===== config.mk =====
export PLATFORM = asap7
export DESIGN_NAME = instr_fetch
export DESIGN_NICKNAME = d
export VERILOG_FILES = /design/src/rtl/instr_fetch.sv
export SDC_FILE = /design/constraint.sdc
export NUM_CORES = 1
export LEC_CHECK = 0
export BUFFER_PORTS_ARGS = -buffer_cell BUFx4_ASAP7_75t_R
export CORE_MARGIN = 1.5
export CORE_UTILIZATION = 57
export CORNER = BC
export CTS_CLUSTER_SIZE = 12
export DETAILED_ROUTE_END_ITERATION = 10
export PLACE_DENSITY_LB_ADDON = 0.08
export REMOVE_ABC_BUFFERS = 1
export SETUP_SLACK_MARGIN = 40.0
export SYNTH_ARGS = -nofsm -noshare
export SYNTH_HDL_FRONTEND = slang
export SYNTH_SLANG_ARGS = --single-unit

===== constraint.sdc =====
# times in ps, capacitances in fF
create_clock -name clk -period 220 [get_ports clk]
set_clock_uncertainty 10 [all_clocks]
set_input_delay 11 -clock clk [delete_from_list [all_inputs] [get_ports clk]]
set_output_delay 11 -clock clk [all_outputs]
set_load 2 [all_outputs]

===== src/rtl/instr_fetch.sv =====
// Instruction prefetch unit: streams bytes from a combinational memory into a small FIFO
// and hands them to a consumer with valid/ready, supporting jump redirects and halt.
module instr_fetch #(
  parameter int         DEPTH    = 2,
  parameter logic [7:0] RESET_PC = 8'h00
) (
  input  logic       clk,
  input  logic       reset,
  output logic [7:0] mem_addr,
  input  logic [7:0] mem_dout,
  output logic       mem_we,
  output logic [7:0] mem_din,
  output logic [7:0] instr,
  output logic [7:0] instr_pc,
  output logic       instr_valid,
  input  logic       instr_ready,
  input  logic       jump_en,
  input  logic [7:0] jump_addr,
  input  logic       halt
);

  localparam int PW = (DEPTH > 1) ? $clog2(DEPTH) : 1;
  localparam int CW = $clog2(DEPTH) + 1;
  localparam logic [CW-1:0] FULL = CW'(DEPTH);

  typedef enum logic {RUN, HALTED} state_t;

  state_t        state_reg;
  logic [7:0]    fpc_reg;
  logic [CW-1:0] count_reg;
  logic [PW-1:0] rd_ptr_reg;
  logic [PW-1:0] wr_ptr_reg;
  logic [7:0]    buf_instr [DEPTH];
  logic [7:0]    buf_pc    [DEPTH];
  logic [7:0]    last_instr_reg;
  logic [7:0]    last_pc_reg;

  logic has_entry;
  logic pop;
  logic push;

  assign has_entry = (count_reg != '0);
  // A jump flushes the buffer, so it also suppresses the consumer transfer.
  assign pop  = has_entry & instr_ready & ~jump_en;
  assign push = (state_reg == RUN) & ~jump_en & ~halt & ((count_reg != FULL) | pop);

  assign mem_addr    = fpc_reg;
  assign mem_we      = 1'b0;
  assign mem_din     = 8'h00;
  assign instr_valid = has_entry & ~reset;
  assign instr       = has_entry ? buf_instr[rd_ptr_reg] : last_instr_reg;
  assign instr_pc    = has_entry ? buf_pc[rd_ptr_reg]    : last_pc_reg;

  always_ff @(posedge clk) begin
    if (push) begin
      buf_instr[wr_ptr_reg] <= mem_dout;
      buf_pc[wr_ptr_reg]    <= fpc_reg;
    end
  end

  always_ff @(posedge clk) begin
    if (reset) begin
      state_reg      <= RUN;
      fpc_reg        <= RESET_PC;
      count_reg      <= '0;
      rd_ptr_reg     <= '0;
      wr_ptr_reg     <= '0;
      last_instr_reg <= 8'h00;
      last_pc_reg    <= 8'h00;
    end else begin
      // Remember what was last shown so the outputs hold steady once the buffer drains.
      if (has_entry) begin
        last_instr_reg <= buf_instr[rd_ptr_reg];
        last_pc_reg    <= buf_pc[rd_ptr_reg];
      end
      if (jump_en) begin
        state_reg  <= RUN;
        fpc_reg    <= jump_addr;
        count_reg  <= '0;
        rd_ptr_reg <= '0;
        wr_ptr_reg <= '0;
      end else begin
        if (push) begin
          fpc_reg    <= fpc_reg + 8'd1;
          wr_ptr_reg <= wr_ptr_reg + 1'b1;
        end
        if (pop) begin
          rd_ptr_reg <= rd_ptr_reg + 1'b1;
        end
        case ({push, pop})
          2'b10:   count_reg <= count_reg + 1'b1;
          2'b01:   count_reg <= count_reg - 1'b1;
          default: count_reg <= count_reg;
        endcase
        if (halt) begin
          state_reg <= HALTED;
        end
      end
    end
  end

endmodule


===== asap7_excerpts/config.mk =====
# From asap7/config.mk (excerpt)
# The design's config.mk overrides what is set with ?=.
export DONT_USE_CELLS          = *x1p*_ASAP7* *xp*_ASAP7*
export DONT_USE_CELLS          += SDF* ICG*
export PLACE_DENSITY ?= 0.60
export MIN_ROUTING_LAYER       ?= M2
export MIN_CLK_ROUTING_LAYER   ?= M4
export MAX_ROUTING_LAYER       ?= M7

===== asap7_excerpts/tech.lef =====
# From asap7/lef/asap7_tech_1x_201209.lef (excerpt)
LAYER M1
  TYPE ROUTING ;
  DIRECTION VERTICAL ;
  PITCH 0.036 ;
  WIDTH 0.018 ;
END M1
LAYER M2
  TYPE ROUTING ;
  DIRECTION HORIZONTAL ;
  WIDTH 0.018 ;
  PITCH 0.045 0.036 ;
END M2
LAYER M3
  TYPE ROUTING ;
  DIRECTION VERTICAL ;
  PITCH 0.036 ;
  WIDTH 0.018 ;
END M3
LAYER M4
  TYPE ROUTING ;
  DIRECTION HORIZONTAL ;
  PITCH 0.048 ;
  WIDTH 0.024 ;
END M4
LAYER M5
  TYPE ROUTING ;
  DIRECTION VERTICAL ;
  PITCH 0.048 ;
  WIDTH 0.024 ;
END M5
LAYER M6
  TYPE ROUTING ;
  DIRECTION HORIZONTAL ;
  PITCH 0.064 ;
  WIDTH 0.032 ;
END M6
LAYER M7
  TYPE ROUTING ;
  DIRECTION VERTICAL ;
  PITCH 0.064 ;
  WIDTH 0.032 ;
  TYPE ROUTING ;
  DIRECTION VERTICAL ;
END M7
# From asap7/lef/asap7sc7p5t_28_R_1x_220121a.lef (excerpt)
SITE asap7sc7p5t
  CLASS CORE ;
  SIZE 0.054 BY 0.270 ;
END asap7sc7p5t

===== asap7_excerpts/setRC.tcl =====
# From asap7/setRC.tcl (excerpt)
# Resistance in kohm and capacitance in fF, per um of wire. Final timing uses extracted values instead.
set_layer_rc -layer M2 -resistance 4.62311E-02 -capacitance 1.84542E-01
set_layer_rc -layer M3 -resistance 3.63251E-02 -capacitance 1.53955E-01
set_layer_rc -layer M4 -resistance 2.03083E-02 -capacitance 1.89434E-01
set_layer_rc -layer M5 -resistance 1.93005E-02 -capacitance 1.71593E-01
set_layer_rc -layer M6 -resistance 1.18619E-02 -capacitance 1.76146E-01
set_layer_rc -layer M7 -resistance 1.25311E-02 -capacitance 1.47030E-01
set_wire_rc -signal -resistance 3.23151E-02 -capacitance 1.73323E-01
set_wire_rc -clock -resistance 5.13971E-02 -capacitance 1.44549E-01

===== asap7_excerpts/cells.lib =====
/* Excerpt of the cell library that the flow read, with its values unchanged. Cells: for some kinds
   of gate, the type with the most total area after synthesis (run 1). Some cells of the worst setup
   path after layout (run 1) are included. Some of that path's arcs have their delay table, in full.
   Where several tables fit an arc's edges, the slowest sets its delay; tables that set no delay on
   this path are left out. Units and nominal conditions, the same in each file, are given once.
   Everything else is left out. */
/* asap7/lib/NLDM/asap7sc7p5t_AO_RVT_FF_nldm_211120.lib.gz */
library (asap7sc7p5t_AO_RVT_FF_nldm_211120) {
  delay_model : table_lookup;
  capacitive_load_unit (1,ff);
  leakage_power_unit : "1pW";
  time_unit : "1ps";
  voltage_unit : "1V";
  nom_temperature : 0;
  nom_voltage : 0.77;
  operating_conditions (PVT_0P77V_0C) {
    process : 1;
    temperature : 0;
    voltage : 0.77;
  }
  lu_table_template (delay_template_7x7_x1) {
    variable_1 : input_net_transition;
    variable_2 : total_output_net_capacitance;
  }
  cell (AO221x1_ASAP7_75t_R) {
    area : 0.1458;
    leakage_power () {
      value : 77.6341;
    }
    pin (Y) {
      direction : output;
      function : "(A1 * A2) + (B1 * B2) + (C)";
      max_capacitance : 46.08;
      timing () {
        related_pin : "C";
        timing_sense : positive_unate;
        timing_type : combinational;
        when : "(A1 * !A2 * B1 * !B2)";
        cell_fall (delay_template_7x7_x1) {
          index_1 ("5, 10, 20, 40, 80, 160, 320");
          index_2 ("0.72, 1.44, 2.88, 5.76, 11.52, 23.04, 46.08");
          values ( \
            "20.9785, 23.5442, 27.8095, 35.2134, 48.896, 75.6456, 128.899", \
            "22.1031, 24.6781, 28.9409, 36.3468, 50.0355, 76.7738, 130.036", \
            "24.3661, 26.9338, 31.2034, 38.6154, 52.3054, 79.046, 132.306", \
            "28.2095, 30.8302, 35.1951, 42.6487, 56.3436, 83.0767, 136.345", \
            "34.0068, 36.7538, 41.2167, 48.8218, 62.7163, 89.6263, 142.861", \
            "42.6049, 45.5528, 50.1804, 57.9306, 71.8951, 98.8605, 152.445", \
            "55.3827, 58.6774, 63.7571, 71.9128, 86.1203, 113.055, 166.373" \
          );
        }
      }
    }
    pin (A1) {
      direction : input;
      capacitance : 0.524398;
    }
    pin (A2) {
      direction : input;
      capacitance : 0.490212;
    }
    pin (B1) {
      direction : input;
      capacitance : 0.570435;
    }
    pin (B2) {
      direction : input;
      capacitance : 0.537586;
    }
    pin (C) {
      direction : input;
      capacitance : 0.534412;
    }
  }
}
/* asap7/lib/NLDM/asap7sc7p5t_OA_RVT_FF_nldm_211120.lib.gz */
library (asap7sc7p5t_OA_RVT_FF_nldm_211120) {
  lu_table_template (delay_template_7x7_x1) {
    variable_1 : input_net_transition;
    variable_2 : total_output_net_capacitance;
  }
  cell (OAI21x1_ASAP7_75t_R) {
    area : 0.11664;
    leakage_power () {
      value : 91.5746;
    }
    pin (Y) {
      direction : output;
      function : "(!A1 * !A2) + (!B)";
      max_capacitance : 46.08;
      timing () {
        related_pin : "B";
        timing_sense : negative_unate;
        timing_type : combinational;
        when : "(!A1 * A2)";
        cell_rise (delay_template_7x7_x1) {
          index_1 ("5, 10, 20, 40, 80, 160, 320");
          index_2 ("0.72, 1.44, 2.88, 5.76, 11.52, 23.04, 46.08");
          values ( \
            "4.5153, 5.54415, 7.57303, 11.4357, 19.1459, 34.3898, 64.7947", \
            "5.77036, 7.0775, 9.24196, 13.1404, 20.8487, 36.113, 66.6582", \
            "7.50921, 9.28714, 12.1151, 16.6274, 24.3531, 39.5391, 69.91", \
            "9.86958, 12.2873, 16.1448, 22.1334, 31.2917, 46.626, 77.0045", \
            "13.2078, 16.3835, 21.5228, 29.6533, 41.9807, 60.5372, 91.1939", \
            "17.9193, 22.0923, 29.0096, 39.9201, 56.6237, 81.5074, 118.539", \
            "24.5461, 30.0234, 39.1347, 53.7712, 76.0547, 110.118, 159.793" \
          );
        }
      }
    }
    pin (A1) {
      direction : input;
      capacitance : 1.23921;
    }
    pin (A2) {
      direction : input;
      capacitance : 1.07892;
    }
    pin (B) {
      direction : input;
      capacitance : 1.37889;
    }
  }
}
/* asap7/lib/NLDM/asap7sc7p5t_SIMPLE_RVT_FF_nldm_211120.lib.gz */
library (asap7sc7p5t_SIMPLE_RVT_FF_nldm_250407) {
  cell (AND4x1_ASAP7_75t_R) {
    area : 0.10206;
    cell_leakage_power : 60.849;
    leakage_power () {
      value : 60.849;
    }
    pin (Y) {
      direction : output;
      function : "(A * B * C * D)";
      max_capacitance : 46.08;
    }
    pin (A) {
      direction : input;
      capacitance : 0.65759;
    }
    pin (B) {
      direction : input;
      capacitance : 0.613859;
    }
    pin (C) {
      direction : input;
      capacitance : 0.612111;
    }
    pin (D) {
      direction : input;
      capacitance : 0.630056;
    }
  }
}
/* asap7/lib/NLDM/asap7sc7p5t_SEQ_RVT_FF_nldm_220123.lib */
library (asap7sc7p5t_SEQ_RVT_FF_nldm_220123) {
  lu_table_template (delay_template_7x7) {
    variable_1 : input_net_transition;
    variable_2 : total_output_net_capacitance;
  }
  cell (DFFHQNx1_ASAP7_75t_R) {
    area : 0.2916;
    leakage_power () {
      value : 150.698;
    }
    pin (QN) {
      direction : output;
      function : "IQN";
      max_capacitance : 46.08;
    }
    pin (CLK) {
      direction : input;
      capacitance : 0.52201;
    }
    pin (D) {
      direction : input;
      capacitance : 0.62135;
    }
    ff (IQN,IQNN) {
      clocked_on : "CLK";
      next_state : "!D";
    }
  }
  cell (DFFHQNx2_ASAP7_75t_R) {
    area : 0.30618;
    pin (QN) {
      direction : output;
      function : "IQN";
      max_capacitance : 92.16;
      timing () {
        related_pin : "CLK";
        timing_sense : non_unate;
        timing_type : rising_edge;
        cell_fall (delay_template_7x7) {
          index_1 ("5, 10, 20, 40, 80, 160, 320");
          index_2 ("1.44, 2.88, 5.76, 11.52, 23.04, 46.08, 92.16");
          values ( \
            "39.9083, 43.9944, 50.5164, 60.307, 76.102, 104.324, 158.391", \
            "41.4538, 45.5373, 52.0612, 61.8517, 77.669, 105.848, 159.919", \
            "44.188, 48.2708, 54.794, 64.5851, 80.403, 108.583, 162.654", \
            "48.1432, 52.2227, 58.7419, 68.5314, 84.3531, 112.534, 166.609", \
            "53.3144, 57.3981, 63.9267, 73.7042, 89.5405, 117.754, 171.809", \
            "59.9845, 64.0592, 70.5744, 80.354, 96.1821, 124.364, 178.501", \
            "68.22, 72.2877, 78.7983, 88.5969, 104.403, 132.608, 186.727" \
          );
        }
      }
    }
    pin (CLK) {
      direction : input;
      capacitance : 0.521959;
    }
    pin (D) {
      direction : input;
      capacitance : 0.621553;
    }
    ff (IQN,IQNN) {
      clocked_on : "CLK";
      next_state : "!D";
    }
  }
}

# Yosys cells after proc, flatten, opt, wreduce, memory -nomap -nowiden
# Memory sizes are Yosys's and may differ from the RTL's. A register that Yosys moved wholly into a read port is not among the register bits.
# Index checks and enable logic that the tools add are counted.
[totals] reg_bits=29 mem_count=2 in_bits=21 mem_bits_rw=32 elab_cells=43
[mem_list] name="buf_instr" depth=2 word_bits=8 rd=1 rd_ports_with_merged_regs=1 write_ports=1 line="33" rtl="logic [7:0] buf_instr [DEPTH];"
[mem_list] name="buf_pc" depth=2 word_bits=8 rd=1 rd_ports_with_merged_regs=1 write_ports=1 line="34" rtl="logic [7:0] buf_pc [DEPTH];"
[op_classes] reduce_logical=4 mux=11 bitwise_logic=11 n_eq_ne=3 add_sub_neg=5
[ops] operator="8-bit 2-to-1 mux" n=4
[ops] operator="8-bit by 1-bit adder with 8-bit output (second input constant)" n=1
[ops] operator="1-bit AND" n=6
[ops] operator="1-bit 2-to-1 mux" n=6
[ops] operator="2-bit nonzero test" n=3
[ops] operator="1-bit NOT" n=4
[ops] operator="2-bit one-hot mux with 2 select lines" n=1
[ops] operator="1-bit adder (second input constant)" n=2
[ops] operator="2-bit by 1-bit adder with 2-bit output (second input constant)" n=1
[ops] operator="2-bit by 1-bit == test with 1-bit output (second input constant)" n=1
[ops] operator="2-bit == test (second input constant)" n=1
[ops] operator="2-bit inequality test (second input constant)" n=1
[ops] operator="2-bit OR reduction" n=1
[ops] operator="2-bit by 1-bit subtractor with 2-bit output (second input constant)" n=1
[ops] operator="1-bit OR" n=1

# Depth between registers and ports, before layout
# Gate-level depths: netlist (run 1).
[logic_depth] depth_word=7 ltp_mapped=7

# Least setup slack after synthesis (run 1)
# OpenSTA, ideal clock, no wires.
[synth_path] path_type="reg-to-reg" from="register fpc_reg[4], in the netlist mem_addr[4]" to="register fpc_reg[7], in the netlist mem_addr[7]" setup_time_ps=15.2 t_arrival_ps=154.1 n_path_buf=0 path_slack_ps=40.8 period_less_slack_ps=179.2 stages_incl_launch_ff=5 required_time_ps=194.8 cell_sequence="DFFHQNx1 INVx1 AND5x1 AND5x1 OA31x2"
[synth_via] elab_chain_cells=3
[synth_rtl] item="start: declaration" line="29" rtl="logic [7:0] fpc_reg;"
[synth_rtl] item="start signal: assignment" line="78" rtl="fpc_reg <= jump_addr;"
[synth_rtl] item="start signal: assignment" line="84" rtl="fpc_reg <= fpc_reg + 8'd1;"
[synth_rtl] item="8-bit by 1-bit adder with 8-bit output" line="84"
[synth_rtl] item="8-bit 2-to-1 mux" line="83" rtl="if (push) begin"
[synth_rtl] item="8-bit 2-to-1 mux" line="76" rtl="if (jump_en) begin"
# No other way between the ends. The select of a mux whose other input is x is not followed.
# A chain may end at the register's enable or synchronous reset.

# Use of the excerpt's cells after synthesis (run 1)
[synth_cell_usage] cell="DFFHQNx1" n=62 total_area_um2=18.079
[synth_cell_usage] cell="AND4x1" n=34 total_area_um2=3.470
[synth_cell_usage] cell="AO221x1" n=16 total_area_um2=2.333
[synth_cell_usage] cell="OAI21x1" n=16 total_area_um2=1.866
[synth_cell_usage] cell="other types (30)" n=205 total_area_um2=19.173
[synth_cell_usage] cell="all cells" n=333 total_area_um2=44.921

# Cell delays on the worst setup path of the routed design (run 1)
# Loads are pin plus wire capacitance. Wire resistance can move a delay away from a plain table lookup.
[layout_path_start] path_type="reg-to-output" launch_clock_arrival_ps=44.4
[layout_arcs] cell="DFFHQNx2" arc="CLK->QN" edges="rise->fall" wire_delay_in_ps=0.0 in_slew_ps=22.7 fanout=3 output_load_fF=5.54 cell_delay_ps=54.6 out_arrival_ps=99.0
[layout_arcs] cell="BUFx6f" arc="A->Y" edges="fall->fall" wire_delay_in_ps=0.7 in_slew_ps=28.8 fanout=8 output_load_fF=10.90 cell_delay_ps=21.6 out_arrival_ps=121.3
[layout_arcs] cell="AND2x4" arc="B->Y" edges="fall->fall" wire_delay_in_ps=1.5 in_slew_ps=15.3 fanout=1 output_load_fF=0.75 cell_delay_ps=15.1 out_arrival_ps=137.9
[layout_arcs] cell="AO221x1" arc="C->Y" edges="fall->fall" wire_delay_in_ps=0.1 in_slew_ps=5.0 fanout=1 output_load_fF=1.96 cell_delay_ps=25.0 out_arrival_ps=163.0
[layout_arcs] cell="OAI21x1" arc="B->Y" edges="fall->rise" wire_delay_in_ps=0.3 in_slew_ps=15.7 fanout=2 output_load_fF=1.85 cell_delay_ps=9.0 out_arrival_ps=172.3
[layout_arcs] cell="BUFx4f" arc="A->Y" edges="rise->rise" wire_delay_in_ps=0.1 in_slew_ps=17.8 fanout=1 output_load_fF=2.13 cell_delay_ps=15.3 out_arrival_ps=187.7
[layout_capture] t_arrival_ps=187.9 required_time_ps=199.0 path_slack_ps=11.1

==> results of run 1 <==
## cells in the mapped netlist
cell / count / area [um2]
AND2x2: 36 / 3.149
AND3x1: 7 / 0.6124
AND3x4: 1 / 0.2041
AND4x1: 34 / 3.470
AND5x1: 4 / 0.4666
AO21x1: 15 / 1.312
AO21x2: 4 / 0.4082
AO221x1: 16 / 2.333
AO22x1: 1 / 0.1312
AO22x2: 1 / 0.1458
AO32x1: 5 / 0.5832
AOI21x1: 18 / 2.100
BUFx12f: 1 / 0.2624
BUFx2: 23 / 1.677
BUFx3: 6 / 0.5249
BUFx4f: 1 / 0.1166
BUFx6f: 5 / 0.7290
DFFHQNx1: 62 / 18.08
INVx1: 30 / 1.312
INVx2: 1 / 0.05832
INVx3: 2 / 0.1458
NAND2x1: 2 / 0.1750
NAND2x2: 1 / 0.1458
NOR2x1: 10 / 0.8748
OA211x2: 4 / 0.4666
OA21x2: 7 / 0.7144
OA31x2: 8 / 1.750
OAI21x1: 16 / 1.866
OR2x2: 1 / 0.08748
OR3x1: 5 / 0.4374
OR3x2: 2 / 0.2041
OR4x1: 1 / 0.1021
OR4x2: 2 / 0.2333
TIELOx1: 1 / 0.04374
## power by group through the flow
stage / Sequential, uW / Clock (uW) / Combinational (uW)
2_1_floorplan: 569 / 0 / 140
3_3_place_gp: 570 / 0 / 194
3_5_place_dp: 571 / 0 / 196
4_1_cts: 554 / 344 / 222
5_1_grt: 560 / 357 / 246
6_report: 557 / 344 / 236
## worst max path at each step
stage	start	end	cells after the start
6_report	flip-flop	instr_pc[0]	5
5_1_grt	flip-flop	instr[3]	5
4_1_cts	flip-flop	instr_pc[5]	5
3_5_place_dp	mem_addr[1]$_SDFFE_PP0P_	mem_addr[7]$_SDFFE_PP0P_	4
3_3_place_gp	mem_addr[1]$_SDFFE_PP0P_	mem_addr[7]$_SDFFE_PP0P_	4
2_1_floorplan	count_reg[0]$_SDFFE_PP0P_	mem_addr[7]$_SDFFE_PP0P_	4
## through the flow
| step | hold WS (ps) | instances | util | total power, uW |
|---|---|---|---|---|
| after floorplan | 7.896 | 305 | - | 709.1 |
| after global placement | 25.40 | 425 | 0.6477 | 764.3 |
| after detailed placement | 25.82 | 425 | 0.6477 | 766.7 |
| after CTS | 0.1771 | 500 | 0.7511 | 1120 |
| after global routing | 0.6386 | 507 | 0.7696 | 1163 |
| final | 2.945 | 507 | 0.7696 | 1137 |
## what timing repair did
item,CTS,global route
hold buffers,34,3
gates resized for setup,43,27
gates cloned,10,1
endpoints found under the hold margin,30,3
setup endpoints to repair,44,60
pin swaps,19,21
setup buffers,16,3
## layer usage
layer,share of wire,track usage
M2,0.37,0.1991
M4,0.11,0.03241
M6,0,0
M7,0,0
M3,0.48,0.1880
M5,0.033,0.02027
## worst reg2reg max path, delay by kind of cell (launching register included)
kind                   cells  stage delay, ps
AO/OA/AOI/OAI              1              17
flip-flops                 1              53
AND/OR/NAND/NOR            2              46
buffers and inverters      4              66
## cell type report
type	count	area share
clock buffers	14	0.02897
well taps	64	0.03169
multi-input cells	202	0.3892
tie cells	9	0.006685
repair buffers	122	0.2070
inverters	33	0.02699
clock inverters	1	0.001238
flip-flops and latches	62	0.3082
## cells by family after synthesis
logic type	count (synthesis)	share of synthesized area
flops	62	0.4025
simple gates	106	0.2262
other cells	1	0.0009737
compound gates	95	0.2629
buf+inv	69	0.1074
==> impl_metrics.toml, run 1 <==
[setup_path]
worstPathCellList = "BUFx6f, AND2x4, AO221x1, OAI21x1, BUFx4f"
rr_worst_depth = 7
cp_top_family = "flip-flops"
crit_required_ps = 199
endpoint_kind = "output pin"
critical_path_buf_inv_count = 2
regToRegStartpoint = "count_reg[1]$_SDFFE_PP0P_"
cp_slowest_cell = "DFFHQNx2"
critical_path_class = "reg -> out"
rrSetupSlack_ps = 28
max_stage_delay_ps = 55
cp_max_fo = 8
r2r-end = "buf_instr[1][6]$_DFFE_PP_"
critPathLaunchType = "flip-flop"
critPathArrivalTime_ps = 188

[placed_design]
place_area_um2 = 49.56
pre_cts_ws_ps = 30.62
io_buffers = 45
gp_congestion = 0.5309
dp_hpwl_um = 603.2

[pwr]
p_sw_uw = 295.2
switching_share = 0.2595
p_int_uw = 842.2
powerDensity_nw_per_um2 = 19310
seqPwrFrac = 0.490
p_leak_uw = 0.04113
p_comb_frac = 0.208
clock_power_share = 0.303
ir_drop_uv = 4497

[layout]
nets = 460
register_area_um2 = 18.15
drive_above_1_share = 0.4944
top_regs = "buf_instr (16), buf_pc (16)"
antennaDiodeCount = 0
multiInputGateArea_um2 = 22.92
area_growth_pct = 31.09
final_cell_mix = "DFFHQNx1, BUFx2, AND4x1"
fill_cells = 368
final_common_cell = "DFFHQNx1"
stdcell_area_um2 = 58.89

[timing]
min_period_ps = 208.9
period_share = 0.9495
setup-violations-final = 0
max_slew.worst_pin.slew_ps = 89.64
drv_slew = 0
finalHoldViolations = 0
max_freq_ghz = 4.787
maxSlewHeadroom = 0.7199
rsz0062_at_grt = "yes"
fin_ws_ps = 11.11
tns_ps = 0

[grt]
grt_pass1_wl_um = 1615
overflow = 0
grt_max_degree = 20
grt_pass1_vias = 3343
grt_usage = 0.09081

[floorplan]
die_y_um = 11.88
die_w_um = 11.88
ios = 55
core_um2 = 76.52
initial_core_util = 0.5871
die-area_um2 = 141.1
fp-row-count = 32

[clock_tree]
clk_transition_reported_paths_ps = 23
cts_buffer_depth = 2
cts_buffers = 9
cts_tree = "built"
cts_root_buf = "BUFx2"
htreeDepth = 3
cts.sinks = 62
insertion_delay_ps = 45

[routing]
wirelength_um = 1044
m3_length_um = 506
drt_iter0_drc = 72
ant_nets = 0
wl_per_cell_um = 2.059
wl_m4_um = 115
dr.pass1.iters = 4
vias = 3650
drc_errors = 0
via_per_inst = 7.199
routedLengthm2_um = 388

[logic_synthesis]
synth-seq-cells = 62
syn_inst = 333
netlist_area_um2 = 44.92
ys_types = 34
avgSynthCellArea_um2 = 0.1349
seq_area_frac_synth = 0.4025
yosysWarnings = 1

[hold_path]
whs_endpoint = "rd_ptr_reg$_SDFFE_PP0P_"
min_from = "instr_ready"
hp-class = "in -> reg"
holdPathStages = 4

[flow_run]
cap_violations = 0

[outcome]
outcome = "complete, no violations"
No activity file was read; power rests on OpenSTA's default activity.
==> run 2, diff against run 1 <==
==> constraint.sdc (replaced) <==
# times in ps, capacitances in fF
create_clock -name clk -period 220 [get_ports clk]
set_clock_uncertainty 10 [all_clocks]
set_input_delay 11 -clock clk [delete_from_list [all_inputs] [get_ports clk]]
set_output_delay 11 -clock clk [all_outputs]
set_load 5 [all_outputs]
==> impl_metrics.toml, run 2 (synthesis gave the netlist of run 1 again) <==
[hold_path]
hp-class = "in -> reg"
holdPathStages = 4

[setup_path]
cp_top_family = "flip-flops"
critical_path_class = "reg -> out"
crit_required_ps = 199
cp_max_fo = 8
critical_path_buf_inv_count = 2
endpoint_kind = "output pin"
critPathArrivalTime_ps = 190
crit_cells = 5
crit_top_cell = "BUFx6f"
rr_worst_depth = 7
max_stage_delay_ps = 55
worstPathCellList = "BUFx6f, AND2x2, AO221x1, OAI21x1, BUFx6f"
cp_slowest_cell = "DFFHQNx2"
critPathLaunchType = "flip-flop"

[routing]
via_per_inst = 6.857
drt_iter0_drc = 115
ant_nets = 0
wirelength_um = 953
dr.pass1.iters = 4
routedLengthm2_um = 365
wl_per_cell_um = 1.898
wl_m4_um = 91
vias = 3442
m3_length_um = 466
drc_errors = 0

[grt]
use_m4 = 0.02980
grt_pass1_wl_um = 1495
grt_usage = 0.08237
grt_max_degree = 39
top_usage_layer = "M2"
use_m2 = 0.1807
overflow = 0
grt_pass1_vias = 3159
use_m3 = 0.1657

[layout]
drive_above_1_share = 0.4909
nets = 454
layout.cells.non_filler = 502
antennaDiodeCount = 0
top_regs = "buf_instr (16), buf_pc (16)"
area_growth_pct = 29.41
final_cell_mix = "DFFHQNx1, BUFx2, AND4x1"
final_util = 0.7597
final_common_cell = "DFFHQNx1"
fill_cells = 364

[floorplan]
initial_core_util = 0.5871
die_w_um = 11.88
core_um2 = 76.52
ios = 55
die-area_um2 = 141.1
fp-row-count = 32
die_y_um = 11.88

[clock_tree]
htreeDepth = 3
cts_root_buf = "BUFx2"
cts_buffer_depth = 2
cts.sinks = 62
clk_transition_reported_paths_ps = 24
cts_buffers = 9
cts_tree = "built"
insertion_delay_ps = 45

[pwr]
p_leak_uw = 0.03984
ir_drop_uv = 5094
powerDensity_nw_per_um2 = 19170

[timing]
fin_ws_ps = 9.102
drv_slew = 0
setup-violations-final = 0
period_share = 0.9586
worst_hold_slack_ps = 2.671
maxSlewHeadroom = 0.7151
finalHoldViolations = 0
max_slew.worst_pin.slew_ps = 91.18
rsz0062_at_grt = "yes"
min_period_ps = 210.9
max_freq_ghz = 4.742

[placed_design]
gp_congestion = 0.5287
pre_cts_ws_ps = 27.80
dp_hpwl_um = 600.7
dp_cells = 425
io_buffers = 45

[flow_run]
cap_violations = 0

[outcome]
outcome = "complete, no violations"
==> run 2: changes by cell type in the layout (fill, tap and decap cells not counted), moves of 2 or more <==
cell | before | now
BUFx3 | 17 | 19
BUFx6f | 21 | 28
BUFx4f | 17 | 2
BUFx12 | 4 | 2
DFFHQNx1 | 57 | 55
DFFHQNx2 | 5 | 7
==> run 2: worst register-to-register path, delay by kind of cell, from the launching register on <==
| kind | cells | stage delay (ps) |
|---|---|---|
| buffers and inverters | 4 | 59 |
| AND/OR/NAND/NOR | 2 | 55 |
| flip-flops | 1 | 44 |
| AO/OA/AOI/OAI | 1 | 9 |
==> run 2: per-layer routing <==
layer,part of all wire,vias up
M7,0,-
M6,0,0
M5,0.031,0
M4,0.095,37
M3,0.49,193
M2,0.38,1835
M1,-,1377
==> run 2: where the power goes <==
| group | internal [uW] | leakage, uW | total [uW] | switching [uW] |
|---|---|---|---|---|
| clock | 142 | 0.00112 | 298 | 156 |
| sequential | 513 | 0.0101 | 556 | 42.6 |
| combinational | 146 | 0.0286 | 260 | 114 |
==> run 2: final timing paths <==
kind | to | slack (ps) | startpoint
worst max-delay path | instr_pc[4] | 9 | flip-flop
worst min-delay path | mem_addr[2]$_SDFFE_PP0P_ | 3 | jump_addr[2]
worst max register to register | buf_pc[0][3]$_DFFE_PP_ | 35 | count_reg[0]$_SDFFE_PP0P_
worst min register to register | buf_pc[1][4]$_DFFE_PP_ | 26 | buf_pc[1][4]$_DFFE_PP_
==> run 2: layout make-up <==
class | count | area (um2) | area share
multi-input cells | 202 | 22.91 | 0.3940
tie cells | 9 | 0.3937 | 0.006772
flip-flops and latches | 62 | 18.18 | 0.3128
well taps | 64 | 1.866 | 0.03210
inverters | 33 | 1.589 | 0.02734
clock inverters | 2 | 0.1458 | 0.002508
clock buffers | 14 | 1.385 | 0.02383
repair buffers | 116 | 11.66 | 0.2007
==> run 2: repair_timing <==
| action | CTS | global route |
|---|---|---|
| cloned | 1 | 2 |
| hold buffers | 36 | 2 |
| pin swaps | 3 | 6 |
| setup endpoints to repair | 58 | 21 |
| setup buffers | 11 | 9 |
| gates resized for setup | 58 | 17 |
| hold endpoints to repair | 30 | 2 |
==> run 2: stage by stage <==
stage	power (uW)	TNS, ps	area, um2
after CTS	1101	0	56.25
after floorplan	727.0	-548.5	41.96
after global routing	1143	0	58.13
after detailed placement	784.3	0	49.44
after global placement	781.9	0	49.44
final	1114	0	58.13
==> run 3, diff against run 2 <==
--- a/config.mk
+++ b/config.mk
@@ -6,9 +6,11 @@
 export NUM_CORES = 1
 export LEC_CHECK = 0
 export BUFFER_PORTS_ARGS = -buffer_cell BUFx4_ASAP7_75t_R
+export CORE_ASPECT_RATIO = 0.6
 export CORE_MARGIN = 1.5
-export CORE_UTILIZATION = 57
+export CORE_UTILIZATION = 59
 export CORNER = BC
+export CTS_BUF_LIST = BUFx4_ASAP7_75t_R BUFx8_ASAP7_75t_R
 export CTS_CLUSTER_SIZE = 12
 export DETAILED_ROUTE_END_ITERATION = 10
 export PLACE_DENSITY_LB_ADDON = 0.08
==> impl_metrics.toml, run 3 (synthesis gave the netlist of run 1 again) <==
[timing]
rsz0062_at_grt = "yes"
max_freq_ghz = 4.811
finalHoldViolations = 0
tns_ps = 0
period_share = 0.9448
maxSlewHeadroom = 0.7715
min_period_ps = 207.9
max_slew.worst_pin.slew_ps = 73.11
setup-violations-final = 0
fin_ws_ps = 12.14
drv_slew = 0

[grt]
grt_usage = 0.08633
grt_max_degree = 43
grt_pass1_wl_um = 1573
overflow = 0
grt_pass1_vias = 3280

[clock_tree]
insertion_delay_ps = 46
cts_buffers = 9
htreeDepth = 3
clk_transition_reported_paths_ps = 15
cts.sinks = 62
cts_buffer_depth = 2
cts_tree = "built"
cts_root_buf = "BUFx4"

[layout]
final_common_cell = "DFFHQNx1"
final_cell_mix = "DFFHQNx1, BUFx4, BUFx2"
nets = 456
stdcell_area_um2 = 57.45
top_regs = "buf_instr (16), buf_pc (16)"
layout.cells.non_filler = 488
area_growth_pct = 27.88
drive_above_1_share = 0.4818
antennaDiodeCount = 0

[placed_design]
io_buffers = 45
dp_cells = 413
place_area_um2 = 49.32
gp_congestion = 0.5613
dp_hpwl_um = 653.7
pre_cts_ws_ps = 30.66

[routing]
via_per_inst = 7.275
drt_iter0_drc = 88
wl_per_cell_um = 2.053
ant_nets = 0
dr.pass1.iters = 4
vias = 3550
wirelength_um = 1002
drc_errors = 0

[pwr]
p_leak_uw = 0.03928
p_sw_uw = 313.7
p_comb_frac = 0.229
ir_drop_uv = 11570
powerDensity_nw_per_um2 = 19840
clock_power_share = 0.283
switching_share = 0.2753
seqPwrFrac = 0.487
p_int_uw = 825.7

[hold_path]
min_from = "jump_addr[2]"
hp-class = "in -> reg"

[setup_path]
regToRegStartpoint = "count_reg[1]$_SDFFE_PP0P_"
critPathLaunchType = "flip-flop"
max_stage_delay_ps = 48
critical_path_class = "reg -> out"
cp_slowest_cell = "DFFHQNx1"
critical_path_buf_inv_count = 2
crit_required_ps = 199
cp_top_family = "flip-flops"
endpoint_kind = "output pin"
crit_top_cell = "BUFx6f"
worstPathCellList = "BUFx6f, AND2x4, AO221x1, OAI21x1, BUFx6f"
critPathArrivalTime_ps = 187
cp_max_fo = 8

[floorplan]
die_y_um = 9.758
die_w_um = 14.26
ios = 55
initial_core_util = 0.6172
core_um2 = 72.78
fp-row-count = 24
die-area_um2 = 139.2

[flow_run]
cap_violations = 0

[outcome]
outcome = "complete, no violations"
-- run 3: changes by cell type in the layout (fill, tap and decap cells not counted), sizes merged --
cell  previous run  this run
INV             35        36
BUF            130       132
AND3             9         8
-- run 3: path summary, 6_finish.rpt --
kind | endpoint | slack [ps] | depth (start not counted)
max | instr_pc[1] | 12 | 5
min | mem_addr[2]$_SDFFE_PP0P_ | 2 | 4
max reg2reg | mem_addr[7]$_SDFFE_PP0P_ | 36 | 6
min reg2reg | buf_pc[1][5]$_DFFE_PP_ | 26 | 1
-- run 3: cell type report --
class	instances	area, um2
sequential	62	18.12
clock buffer	13	1.473
fill	351	15.34
tap	48	1.400
inverter	33	1.560
multi-input combinational	201	22.34
timing repair buffer	119	11.94
clock inverter	3	0.2187
tie	9	0.3937
-- run 3: worst register-to-register path: stages, from the launching register on --
cell      delay [ps]
DFFHQNx1          43
BUFx3             16
BUFx4f            15
OR3x2             25
BUFx3             19
AND5x1            30
OA31x2            20
-- run 3: metrics by stage --
step / hold slack [ps] / utilization / total power [uW]
2_1_floorplan: 7.896 / - / 727.0
3_3_place_gp: 25.49 / 0.6777 / 784.9
3_5_place_dp: 25.86 / 0.6777 / 786.8
4_1_cts: 1.000 / 0.7694 / 1132
5_1_grt: 0.4009 / 0.7893 / 1167
6_report: 1.843 / 0.7893 / 1140
-- run 3: routing by layer --
layer	wire length (um)	vias to the layer above	track usage
M7	0	-	0
M6	0	0	0
M5	30	0	0.02293
M4	128	38	0.03407
M3	469	268	0.1570
M2	373	1865	0.2059
M1	-	1379	-
-- run 3: power by group through the flow --
stage / clock (uW) / combinational [uW] / sequential [uW]
6_report: 323 / 261 / 555
4_1_cts: 323 / 254 / 555
3_5_place_dp: 0 / 218 / 569
2_1_floorplan: 0 / 158 / 569
3_3_place_gp: 0 / 216 / 569
5_1_grt: 338 / 271 / 558
-- run 3: repair_timing --
action / in CTS / in global routing
pin swaps: 2 / 4
endpoints found under the hold margin: 30 / 1
endpoints found under the setup margin: 48 / 40
cloned: 1 / 1
gates resized for setup: 43 / 18
hold buffers: 37 / 1
setup buffers: 11 / 8
